### config.mk
export PLATFORM = ihp-sg13g2
export DESIGN_NAME = spi_io
export DESIGN_NICKNAME = d
export VERILOG_FILES = /design/src/rtl/spi_io.sv
export SDC_FILE = /design/constraint.sdc
export NUM_CORES = 1
export LEC_CHECK = 0
export ABC_AREA = 1
export BUFFER_PORTS_ARGS = -buffer_cell sg13g2_buf_2
export CAP_MARGIN = 20
export CORE_AREA = 18 18 149 152
export CTS_CLUSTER_DIAMETER = 200
export DETAILED_ROUTE_END_ITERATION = 8
export DIE_AREA = 0 0 167 170
export GPL_ROUTABILITY_DRIVEN = 0
export PLACE_DENSITY_LB_ADDON = 0.05
export SYNTH_ARGS = -nofsm -noshare
export SYNTH_HDL_FRONTEND = slang
export SYNTH_SLANG_ARGS = --single-unit
### constraint.sdc
create_clock -name clk -period 2.65 [get_ports clk]
set_input_delay 0.53 -clock clk [delete_from_list [all_inputs] [get_ports clk]]
set_output_delay 0.53 -clock clk [all_outputs]
set_load 0.01 [all_outputs]
### src/rtl/spi_io.sv
// SPI mode-0 slave word transceiver; all SPI pins are synchronised and sampled on clk.
// Receives IN_WIDTH-bit words on mosi into rx_data and shifts tx_data out on miso, MSB first.
module spi_io #(
  parameter int IN_WIDTH  = 16,
  parameter int OUT_WIDTH = 16
) (
  input  logic                 clk,
  input  logic                 rst,
  input  logic                 sclk,
  input  logic                 cs,
  output logic                 miso,
  input  logic                 mosi,
  output logic [IN_WIDTH-1:0]  rx_data,
  input  logic [OUT_WIDTH-1:0] tx_data,
  output logic                 rx_valid
);

  localparam int CW = $clog2(IN_WIDTH + 1);

  typedef enum logic {ST_IDLE, ST_FRAME} state_t;

  state_t               r_state, w_next;
  logic [2:0]           r_sclk_p, r_cs_p, r_flush;
  logic [1:0]           r_mosi_p;
  logic [CW-1:0]        r_cnt;
  logic [IN_WIDTH-1:0]  r_rx_shift;
  logic [OUT_WIDTH-1:0] r_tx_shift;
  logic [IN_WIDTH-1:0]  w_rx_next;
  logic                 w_ok, w_sclk_rise, w_sclk_fall, w_cs_fall, w_cs_rise;

  always_ff @(posedge clk) begin
    if (rst) begin
      r_sclk_p <= '0;
      r_cs_p   <= '1;
      r_mosi_p <= '0;
      r_flush  <= '0;
    end else begin
      r_sclk_p <= {r_sclk_p[1:0], sclk};
      r_cs_p   <= {r_cs_p[1:0], cs};
      r_mosi_p <= {r_mosi_p[0], mosi};
      r_flush  <= {r_flush[1:0], 1'b1};
    end
  end

  // Edges are masked until the pipelines hold real pin values, so a cs held
  // low across reset is not mistaken for a falling edge of the reset value.
  assign w_ok        = r_flush[2];
  assign w_sclk_rise = w_ok &  r_sclk_p[1] & ~r_sclk_p[2];
  assign w_sclk_fall = w_ok & ~r_sclk_p[1] &  r_sclk_p[2];
  assign w_cs_fall   = w_ok & ~r_cs_p[1]   &  r_cs_p[2];
  assign w_cs_rise   = w_ok &  r_cs_p[1]   & ~r_cs_p[2];
  assign w_rx_next   = {r_rx_shift[IN_WIDTH-2:0], r_mosi_p[1]};

  always_ff @(posedge clk) begin
    if (rst) r_state <= ST_IDLE;
    else     r_state <= w_next;
  end

  always_comb begin
    w_next = r_state;
    case (r_state)
      ST_IDLE:  if (w_cs_fall) w_next = ST_FRAME;
      ST_FRAME: if (w_cs_rise) w_next = ST_IDLE;
      default:  w_next = ST_IDLE;
    endcase
  end

  always_ff @(posedge clk) begin
    if (rst) begin
      r_rx_shift <= '0;
      r_tx_shift <= '0;
      r_cnt      <= '0;
      rx_data    <= '0;
      rx_valid   <= 1'b0;
    end else begin
      rx_valid <= 1'b0;
      if (r_state == ST_IDLE) begin
        if (w_cs_fall) begin
          r_tx_shift <= tx_data;
          r_rx_shift <= '0;
          r_cnt      <= '0;
        end
      end else if (w_cs_rise) begin
        r_tx_shift <= '0;
        r_rx_shift <= '0;
        r_cnt      <= '0;
      end else if (w_sclk_rise) begin
        r_rx_shift <= w_rx_next;
        if (r_cnt == CW'(IN_WIDTH - 1)) begin
          rx_data  <= w_rx_next;
          rx_valid <= 1'b1;
          r_cnt    <= '0;
        end else begin
          r_cnt <= r_cnt + CW'(1);
        end
      end else if (w_sclk_fall) begin
        // A falling edge with the counter at 0 follows a word wrap: present the next word's MSB.
        if (r_cnt == '0) r_tx_shift <= tx_data;
        else             r_tx_shift <= {r_tx_shift[OUT_WIDTH-2:0], 1'b0};
      end
    end
  end

  assign miso = r_tx_shift[OUT_WIDTH-1];

endmodule

==> impl_results.md, run 1 <==
* Status: finished, violations left
* Failing checks: max-fanout violations
* Site Rows at 35
* GRT Overall Usage at 5.16%
* Layout Utilization at 41.4%
* Reg2reg setup slack at approximately 1.1 ns
* WS Path Type: reg -> reg
* R2r startpoint: r_state
* DR WL Metal4 at approximately 27 µm
* Skew final at 0.0125 ns
* Worst hold path class: reg -> reg
* Wire per inst at 18.2 µm
* Max Freq at 645 MHz
* Leakage at around 650 nW
* Num Clock Sinks at 65
* Netlist cell types at 20
* Nets at 553
* Post-Syn Area at 5830 µm²
* Multi-input logic area at 2230 µm²
* WP depth at 10
* TritonCTS clock tree: done
* Initial core utilization at 33.8%
* DRC viols at 0
* Hold Slack at 0.257 ns
* Pwr Density at 304 nW/µm²
* Hpwl dp at 7320 µm
* Metal3 WL at 4630 µm
* Crit end category: flip-flop
* Share of cells above drive strength 1 at 13.8%
* Pre-antenna DRT Iters at 4
* Max Cap Viol at 0
* Yosys reg bits at 65
* Total wire length at 9910 µm
* Via count at 2620
* Max H-tree Level at 4
* Crit path max-delay cell type: dfrbpq_1
* Initial antenna violation count at 0
* Deepest clock path buffer count at 2
* Register area share after synthesis at between 50% and 60%
* Final setup fails at 0
* Syn avg cell area at 14.6 µm²
* Setup slack after layout at 1.10 ns
* Final hold violations at 0
* End point of the critical path: r_tx_shift[5]
* Post-DP Area at around 6700 µm²
* Least-Margin Pin Slew at 0.270 ns
* Pint at 0.00183 W
* Worst setup path startpoint: r_state
* Register area at 3180 µm²
* Post-CTS sizing at 0
* Fin crit period at 1.55 ns
* Top Ports at 39
* Slew Limit Fails at 0
* Cts bufs inserted at 17
* Sw Pwr at 0.000345 W
* Setup TNS at 0 ns
* Cell count of the worst reg-to-reg path at 10
* Comb pwr share at 2.8%
* Vias per inst at 4.81
* Tap cell count at 0
* Area Growth Syn to Fin at 22.6%
* Pins over their fanout limit at 1
* Crit-path max FO at 8
* Setup bufs post-CTS at 0
* Crit-path cells: buf_1 -> inv_2 -> nor2_1 -> nand2_1 -> nand2_2 -> buf_1 -> buf_1 -> nand2_1 -> nand2_1 -> nor2_1
* Worst-Skew Late Latency at roughly 0.33 ns
* CTS root buffer: buf_4
* CORE AREA at roughly 17000 µm²
* Largest net degree at the start of global routing at 17
* First-pass GRT wire length at approximately 16000 µm
* Design Area, Final at 7150 µm²
* # fillers at 1137
* Synth warnings at 1
* ANT cells at 0
* Period utilization at 58.5%
* Crit path max-delay family: buffers and inverters
* Synth top area share at 54.6%
* Sequential Power Share at 61.6%
* Synth area leader: dfrbpq_1
* ANT nets after route at 0
* Cells after synthesis at 400
* Crit-path max cell delay at 0.24 ns
* GRT overflow at 0
* Full die area at about 28000 µm²
* RSZ-0062 raised after global routing: no
* Number of global-route vias before repair at 2807
* CP arrival at 1.76 ns
* Post-CTS Hold Buffers at 0
* Die Height at approximately 170 µm
* Number of buffer and inverter stages on the critical path at 4
* Synth top area cells: dfrbpq_1 (55%), nand2_1 (16%), a21oi_1 (5.6%)
* Pre-CTS setup slack at 1.03 ns
* Worst R2R End: r_tx_shift[5]
* Drt initial violations at 93
* Clock Power Share at 35.6%
* Peak supply drop at 5.81 mV
* Die W at 167 µm
* Slew headroom at 89.2%
* WL Metal2 at ~5300 µm
* Worst-path clk slew at 0.03 ns
* CP Data Required Time at 2.86 ns
* Number of port buffers at 38
* Switching share of power at 15.8%
* Setup crit start kind: flip-flop
worst register-to-register path: stages, from the launching register on:
cell and delay (ns):
dfrbpq_1 0.24, buf_1 0.21, inv_2 0.13, nor2_1 0.16, nand2_1 0.09, nand2_2 0.08, buf_1 0.18, buf_1 0.19
nand2_1 0.08, nand2_1 0.04, nor2_1 0.04
layout make-up:
class | count | share of cell area (%)
Clock buffer | 17 | 5.48
Clock inverter | 15 | 1.14
Inverter | 38 | 2.94
Multi-Input combinational cell | 275 | 31.2
Sequential cell | 65 | 44.5
Tie cell | 65 | 6.60
Timing Repair Buffer | 70 | 8.07
worst min path at each step:
stage	startpoint	endpoint	slack (ns)	depth (start not counted)
finish	r_flush[1]	r_flush[2]	0.26	1
CTS	r_flush[1]	r_flush[2]	0.26	1
global placement	r_flush[1]	r_flush[2]	0.25	1
global route	r_flush[1]	r_flush[2]	0.27	1
detailed placement	r_flush[1]	r_flush[2]	0.25	1
floorplan	r_flush[0]	r_flush[1]	0.25	1
power groups by stage:
| stage | registers (W) | clock network, W | logic, W |
|---|---|---|---|
| floorplan | 0.00135 | 0 | 0.0000397 |
| global placement | 0.00135 | 0 | 0.0000615 |
| detailed placement | 0.00135 | 0 | 0.0000615 |
| CTS | 0.00134 | 0.000802 | 0.0000618 |
| global route | 0.00134 | 0.000850 | 0.0000731 |
| finish | 0.00134 | 0.000774 | 0.0000618 |
cells in the mapped netlist:
| library cell | number |
|---|---|
| tiehi | 1 |
| nor2b_1 | 8 |
| buf_8 | 2 |
| buf_1 | 15 |
| o21ai_1 | 1 |
| nand2b_1 | 5 |
| nor2b_2 | 3 |
| nor2_1 | 40 |
| nor3_2 | 1 |
| nand2_1 | 129 |
| inv_1 | 36 |
| nand2_2 | 12 |
| dfrbpq_1 | 65 |
| nor2_2 | 2 |
| a21oi_1 | 36 |
| buf_4 | 1 |
| nand3_1 | 20 |
| nor3_1 | 18 |
| buf_2 | 3 |
| inv_2 | 2 |
through the flow:
| stage | std cells | total power, W |
|---|---|---|
| final | 545 | 0.00218 |
| after global routing | 545 | 0.00226 |
| after CTS | 545 | 0.00220 |
| after detailed placement | 513 | 0.00141 |
| after global placement | 513 | 0.00141 |
| after floorplan | 464 | 0.00139 |
state kept, by name (all words and copies together) (netlist names):
| signal | count |
|---|---|
| r_tx_shift | 16 |
| rx_data | 16 |
| r_rx_shift | 15 |
| r_cnt | 5 |
| r_cs_p | 3 |
| r_flush | 3 |
| r_sclk_p | 3 |
| r_mosi_p | 2 |
| r_state | 1 |
| rx_valid | 1 |
cells in the final DEF, fill, tap and decap left out, types with 18 or more instances in the layout:
| master | synthesis | routed |
|---|---|---|
| a21oi_1 | 36 | 36 |
| buf_1 | 15 | 32 |
| buf_2 | 3 | 38 |
| dfrbpq_1 | 65 | 65 |
| inv_1 | 36 | 51 |
| nand2_1 | 129 | 129 |
| nand3_1 | 20 | 20 |
| nor2_1 | 40 | 40 |
| nor3_1 | 18 | 18 |
| tiehi | 1 | 65 |
cell families after synthesis:
group | count (synthesis) | synth area share [%]
other cells | 1 | 0.124
simple gates | 238 | 32.5
buf+inv | 59 | 7.00
flops | 65 | 54.6
compound gates | 37 | 5.76
per-layer routing:
| metal | share of wire [%] | GRT usage [%] | vias to the layer above |
|---|---|---|---|
| Metal4 | 0.27 | 0 | 2 |
| Metal3 | 47 | 8.78 | 12 |
| Metal1 | - | - | 1505 |
| Metal5 | 0.040 | 0 | - |
| Metal2 | 53 | 12.3 | 1101 |
Power figures use the tool's default switching activity.
==> run 2: changes to the inputs <==
--- a/config.mk
+++ b/config.mk
@@ -5,13 +5,13 @@
 export SDC_FILE = /design/constraint.sdc
 export NUM_CORES = 1
 export LEC_CHECK = 0
-export ABC_AREA = 1
+export ABC_AREA = 0
 export BUFFER_PORTS_ARGS = -buffer_cell sg13g2_buf_2
 export CAP_MARGIN = 20
-export CORE_AREA = 18 18 149 152
+export CORE_AREA = 18 18 140 143
 export CTS_CLUSTER_DIAMETER = 200
 export DETAILED_ROUTE_END_ITERATION = 8
-export DIE_AREA = 0 0 167 170
+export DIE_AREA = 0 0 158 161
 export GPL_ROUTABILITY_DRIVEN = 0
 export PLACE_DENSITY_LB_ADDON = 0.05
 export SYNTH_ARGS = -nofsm -noshare
==> constraint.sdc (replaced) <==
create_clock -name clk -period 1.6 [get_ports clk]
set_input_delay 0.32 -clock clk [delete_from_list [all_inputs] [get_ports clk]]
set_output_delay 0.32 -clock clk [all_outputs]
set_load 0.01 [all_outputs]
==> impl_results.md, run 2 <==
* Status: finished, violations left
* Failing checks: max-fanout violations
* Site Rows at 32
* First-pass GRT wire length at 13900 µm
* Initial antenna violation count at 0
* Deepest clock path buffer count at 2
* Yosys reg bits at 65
* Synth area leader: dfrbpq_1
* Synth top area share at about 63%
* Synth warnings at 1
* Max Cap Viol at 0
* Syn avg cell area at 19.9 µm²
* Pins over their fanout limit at 1
* Netlist cell types at 30
* Largest net degree at the start of global routing at 17
* Max H-tree Level at 4
* Tap cell count at 0
* TritonCTS clock tree: done
* Via count at approximately 2100
* Pre-CTS setup slack at between 0.3 and 0.4 ns
* Full die area at 25400 µm²
* Pwr Density at around 550 nW/µm²
* Worst-path clk slew at 0.03 ns
* WS Path Type: reg -> reg
* Post-CTS sizing at 0
* Worst hold start: mosi
* Least-Margin Pin Slew at 0.241 ns
* Design Power at 0.00354 W
* Most numerous cell in the Yosys netlist: dfrbpq_1
* Number of port buffers at 38
* Setup crit start kind: flip-flop
* Most frequent cells in the layout: dfrbpq_1 (65), tiehi (65), buf_2 (38)
* Setup slack after layout at 0.317 ns
* Die W at about 160 µm
* Peak supply drop at 3.82 mV
* Wire per inst at 21.7 µm
* Nets at 406
* Max Freq at between 700 and 800 MHz
* Area Growth Syn to Fin at 26.0%
* Post-Syn Area at about 5100 µm²
* Pre-antenna DRT Iters at 4
* Period utilization at 80.2%
* Reg2reg setup slack at ~0.32 ns
* Setup TNS at 0 ns
* Num Clock Sinks at 65
* CP Data Required Time at 1.81 ns
* WHS Path Cells at 2
* Die Height at 161 µm
* Regs by FF count: r_tx_shift (16), rx_data (16), r_rx_shift (15)
* CP arrival at around 1.5 ns
* DR WL Metal4 at roughly 36 µm
* Synth top area cells: dfrbpq_1 (63%), nor2_1 (4.7%), a221oi_1 (4.3%)
* WL Metal2 at 4440 µm
* Final hold violations at 0
* CTS root buffer: buf_4
* Crit-path max FO at 8
* Worst-Skew Late Latency at 0.33 ns
* GRT Overall Usage at slightly below 5%
* Number of global-route vias before repair at 2246
* Total wire length at around 8600 µm
* Cts bufs inserted at 17
* R2r startpoint: r_cnt[0]
* Cells after synthesis at 255
* Share of cells above drive strength 1 at 16.3%
* CORE AREA at approximately 15000 µm²
* ANT cells at 0
* Setup bufs post-CTS at 0
* Drt initial violations at 80
* Vias per inst at 5.29
* DRC viols at 0
* Hold Path End: r_mosi_p[0]
* Metal3 WL at 4150 µm
* Final setup fails at 0
* Worst R2R End: rx_data[12]
* ANT nets after route at 0
* Top Ports at 39
* Fin crit period at roughly 1.3 ns
* Highest metal used: Metal4
* Slew Limit Fails at 0
* Ys flop type: dfrbpq_1
* Skew final at 0.00317 ns
* Slew headroom at 90.4%
* Hpwl dp at between 6000 and 7000 µm
* Worst hold path class: in -> reg
* Leakage at between 500 and 600 nW
* Initial core utilization at 34.5%
* Most frequent cells after synthesis: dfrbpq_1 (65), nor2_1 (33), o21ai_1 (22)
* Crit end category: flip-flop
* Cell count of the worst reg-to-reg path at 6
* # fillers at 926
* RSZ-0062 raised after global routing: no
* Register area share after synthesis at 62.8%
* GRT overflow at 0
* Post-CTS Hold Buffers at 0
==> run 2: worst max path at each step <==
stage                     cells past startpoint             end       from
final                                         6     rx_data[12]   r_cnt[0]
after global routing                          6  r_tx_shift[10]  r_cs_p[2]
after CTS                                     6      rx_data[5]   r_cnt[0]
after detailed placement                      6      rx_data[7]   r_cnt[2]
after global placement                        6      rx_data[4]   r_cnt[2]
after floorplan                               6     rx_data[10]   r_cnt[2]
==> run 2: routing by layer <==
layer   global-route usage, %  vias up
Metal5                      0        -
Metal1                      -     1175
Metal4                      0        0
Metal3                   8.67        8
Metal2                   11.2      923
==> run 2: final cells by class <==
type,instances,area (µm²),area share (%)
inverters,6,32.7,0.511
flip-flops and latches,65,3180,49.8
multi-input cells,169,1720,26.9
clock buffers,17,392,6.13
repair buffers,61,512,8.01
tie cells,65,472,7.38
clock inverters,15,81.6,1.28
==> run 2: worst max-delay path, cell delays in order (launching register included) <==
cell and delay [ns]:
dfrbpq_1 0.26, nand4_1 0.18, nor4_2 0.22, nand2_2 0.11, nor2_2 0.08, buf_1 0.18, a21o_1 0.15
==> run 2: kinds of logic after synthesis <==
family          Yosys count  synth area share [%]
flops                    65                  62.8
buf+inv                  20                  3.26
mux                       2                 0.751
simple gates             89                  15.6
other cells               1                 0.143
compound gates           78                  17.4
==> run 2: power breakdown <==
part,internal (W),switching [W]
Sequential,0.00221,0.00000590
Clock,0.000780,0.000476
Combinational,0.0000251,0.0000462
==> run 2: stage by stage <==
| step | std cells | cell area, µm² | hold WS [ns] | util [%] |
|---|---|---|---|---|
| after global routing | 398 | 6390 | 0.119 | 43.5 |
| final | 398 | 6390 | 0.143 | 43.5 |
| after floorplan | 319 | 5540 | 0.246 | - |
| after detailed placement | 366 | 5920 | 0.249 | 40.3 |
| after global placement | 366 | 5920 | 0.248 | 40.3 |
| after CTS | 398 | 6390 | 0.127 | 43.5 |
==> run 3: changes to the inputs <==
--- a/config.mk
+++ b/config.mk
@@ -5,13 +5,13 @@
 export SDC_FILE = /design/constraint.sdc
 export NUM_CORES = 1
 export LEC_CHECK = 0
-export ABC_AREA = 0
+export ABC_AREA = 1
 export BUFFER_PORTS_ARGS = -buffer_cell sg13g2_buf_2
 export CAP_MARGIN = 20
-export CORE_AREA = 18 18 140 143
+export CORE_AREA = 18 18 149 152
 export CTS_CLUSTER_DIAMETER = 200
 export DETAILED_ROUTE_END_ITERATION = 8
-export DIE_AREA = 0 0 158 161
+export DIE_AREA = 0 0 167 170
 export GPL_ROUTABILITY_DRIVEN = 0
 export PLACE_DENSITY_LB_ADDON = 0.05
 export SYNTH_ARGS = -nofsm -noshare
==> constraint.sdc (replaced) <==
create_clock -name clk -period 1.2 [get_ports clk]
set_input_delay 0.24 -clock clk [delete_from_list [all_inputs] [get_ports clk]]
set_output_delay 0.24 -clock clk [all_outputs]
set_load 0.01 [all_outputs]
==> impl_results.md, run 3 (synthesis results as in run 1) <==
* Status: finished, violations left
* Failing checks: max-fanout violations
* GRT Overall Usage at 5.03%
* Largest net degree at the start of global routing at 17
* Hpwl dp at slightly above 7000 µm
* Leakage at between 600 and 700 nW
* Setup slack after layout at 0.113 ns
* Layout Utilization at a little over two fifths
* Post-Place Cells at 522
* Area Growth Syn to Fin at 24.9%
* Fin cells at 555
* Least-Margin Pin Slew at approximately 0.22 ns
* Worst-path clk slew at 0.03 ns
* Pre-CTS setup slack at 0.0370 ns
* Metal3 WL at 4330 µm
* Fin crit period at approximately 1.1 ns
* Slew Limit Fails at 0
* Via count at 2594
* WL Metal2 at 5310 µm
* Nets at 563
* Final hold violations at 0
* Num Clock Sinks at 65
* Setup crit start kind: flip-flop
* RSZ-0062 raised after global routing: no
* # fillers at 1144
* Highest metal used: Metal4
* Pwr Density at 659 nW/µm²
* Number of port buffers at 38
* ANT nets after route at 0
* Max Cap Viol at 0
* Crit-path max FO at 8
* CORE AREA at 17300 µm²
* Regs by FF count: r_tx_shift (16), rx_data (16), r_rx_shift (15)
* Max Freq at between 900 and 1000 MHz
* Worst-Skew Late Latency at 0.33 ns
* Most frequent cells in the layout: nand2_1 (129), dfrbpq_1 (65), tiehi (65)
* Top Ports at 39
* Die W at 167 µm
* TritonCTS clock tree: done
* Total wire length at 9690 µm
* Peak supply drop at 11.8 mV
* DR WL Metal4 at roughly 46 µm
* Design Power at ~0.0048 W
* Crit end category: flip-flop
* Initial antenna violation count at 0
* Final setup fails at 0
* Period utilization at between 90% and 100%
* WS Path Type: reg -> reg
* GRT overflow at 0
* Setup TNS at 0 ns
* Share of cells above drive strength 1 at 16.6%
* Slew headroom at 91.4%
* Number of global-route vias before repair at 2751
* Full die area at ~28000 µm²
* Most common cell after layout, fill and taps aside: nand2_1
* Drt initial violations at 37
* Die Height at 170 µm
* Wire per inst at 17.5 µm
* Initial core utilization at 33.8%
* First-pass GRT wire length at around 16000 µm
* Deepest clock path buffer count at 2
* Cts bufs inserted at 17
* Pre-antenna DRT Iters at 4
* ANT cells at 0
* Worst hold path class: in -> reg
* Site Rows at 35
* Pins over their fanout limit at 1
* CP Data Required Time at 1.42 ns
* CP arrival at approximately 1.3 ns
* Max H-tree Level at 4
* CTS root buffer: buf_4
* Tap cell count at 0
* DRC viols at 0
* Skew final at 0.00497 ns
* Vias per inst at 4.67
-- run 3: area by class of cell --
class,count,area [µm²],area share (%)
Multi-Input combinational cell,275,2240,30.7
Tie cell,65,472,6.48
Clock buffer,17,392,5.38
Timing Repair Buffer,80,709,9.74
Inverter,38,210,2.89
Clock inverter,15,81.6,1.12
Sequential cell,65,3180,43.7
-- run 3: worst max-delay path: stages, from the launching register on --
cell and delay, ns:
dfrbpq_1 0.22, nand3_1 0.16, nand3_1 0.07, buf_2 0.12
buf_1 0.17, a21oi_1 0.11, nor2_1 0.08, nor2_1 0.04
-- run 3: power breakdown --
| part | total [W] | switching (W) | internal, W |
|---|---|---|---|
| clock | 0.00171 | 0.000664 | 0.00104 |
| combinational | 0.000137 | 0.0000859 | 0.0000516 |
| sequential | 0.00296 | 0.00000647 | 0.00295 |
-- run 3: path summary, 6_finish.rpt --
kind / from / end / slack [ns] / depth (start not counted)
max reg2reg: r_flush[2] / r_tx_shift[5] / 0.11 / 7
max: r_flush[2] / r_tx_shift[5] / 0.11 / 7
min: mosi / r_mosi_p[0] / 0.06 / 2
min reg2reg: r_mosi_p[0] / r_mosi_p[1] / 0.26 / 1
-- run 3: timing repair --
item / in CTS / in global routing
setup buffers: 0 / 1
setup endpoints to repair: 0 / 28
endpoints found under the hold margin: 0 / 0
hold buffers: 0 / 0
resized for setup: 0 / 5
-- run 3: through the flow --
| stage | hold slack [ns] | cell area [µm²] |
|---|---|---|
| global route | 0.0238 | 7280 |
| floorplan | 0.246 | 6300 |
| detailed placement | 0.253 | 6790 |
| finish | 0.0562 | 7280 |
| global placement | 0.249 | 6790 |
| CTS | 0.0385 | 7270 |
-- run 3: layer usage --
metal | vias up | GRT usage, %
Metal3 | 10 | 8.29
Metal4 | 0 | 0
Metal2 | 1058 | 12.3
Metal5 | - | 0
Metal1 | 1526 | -
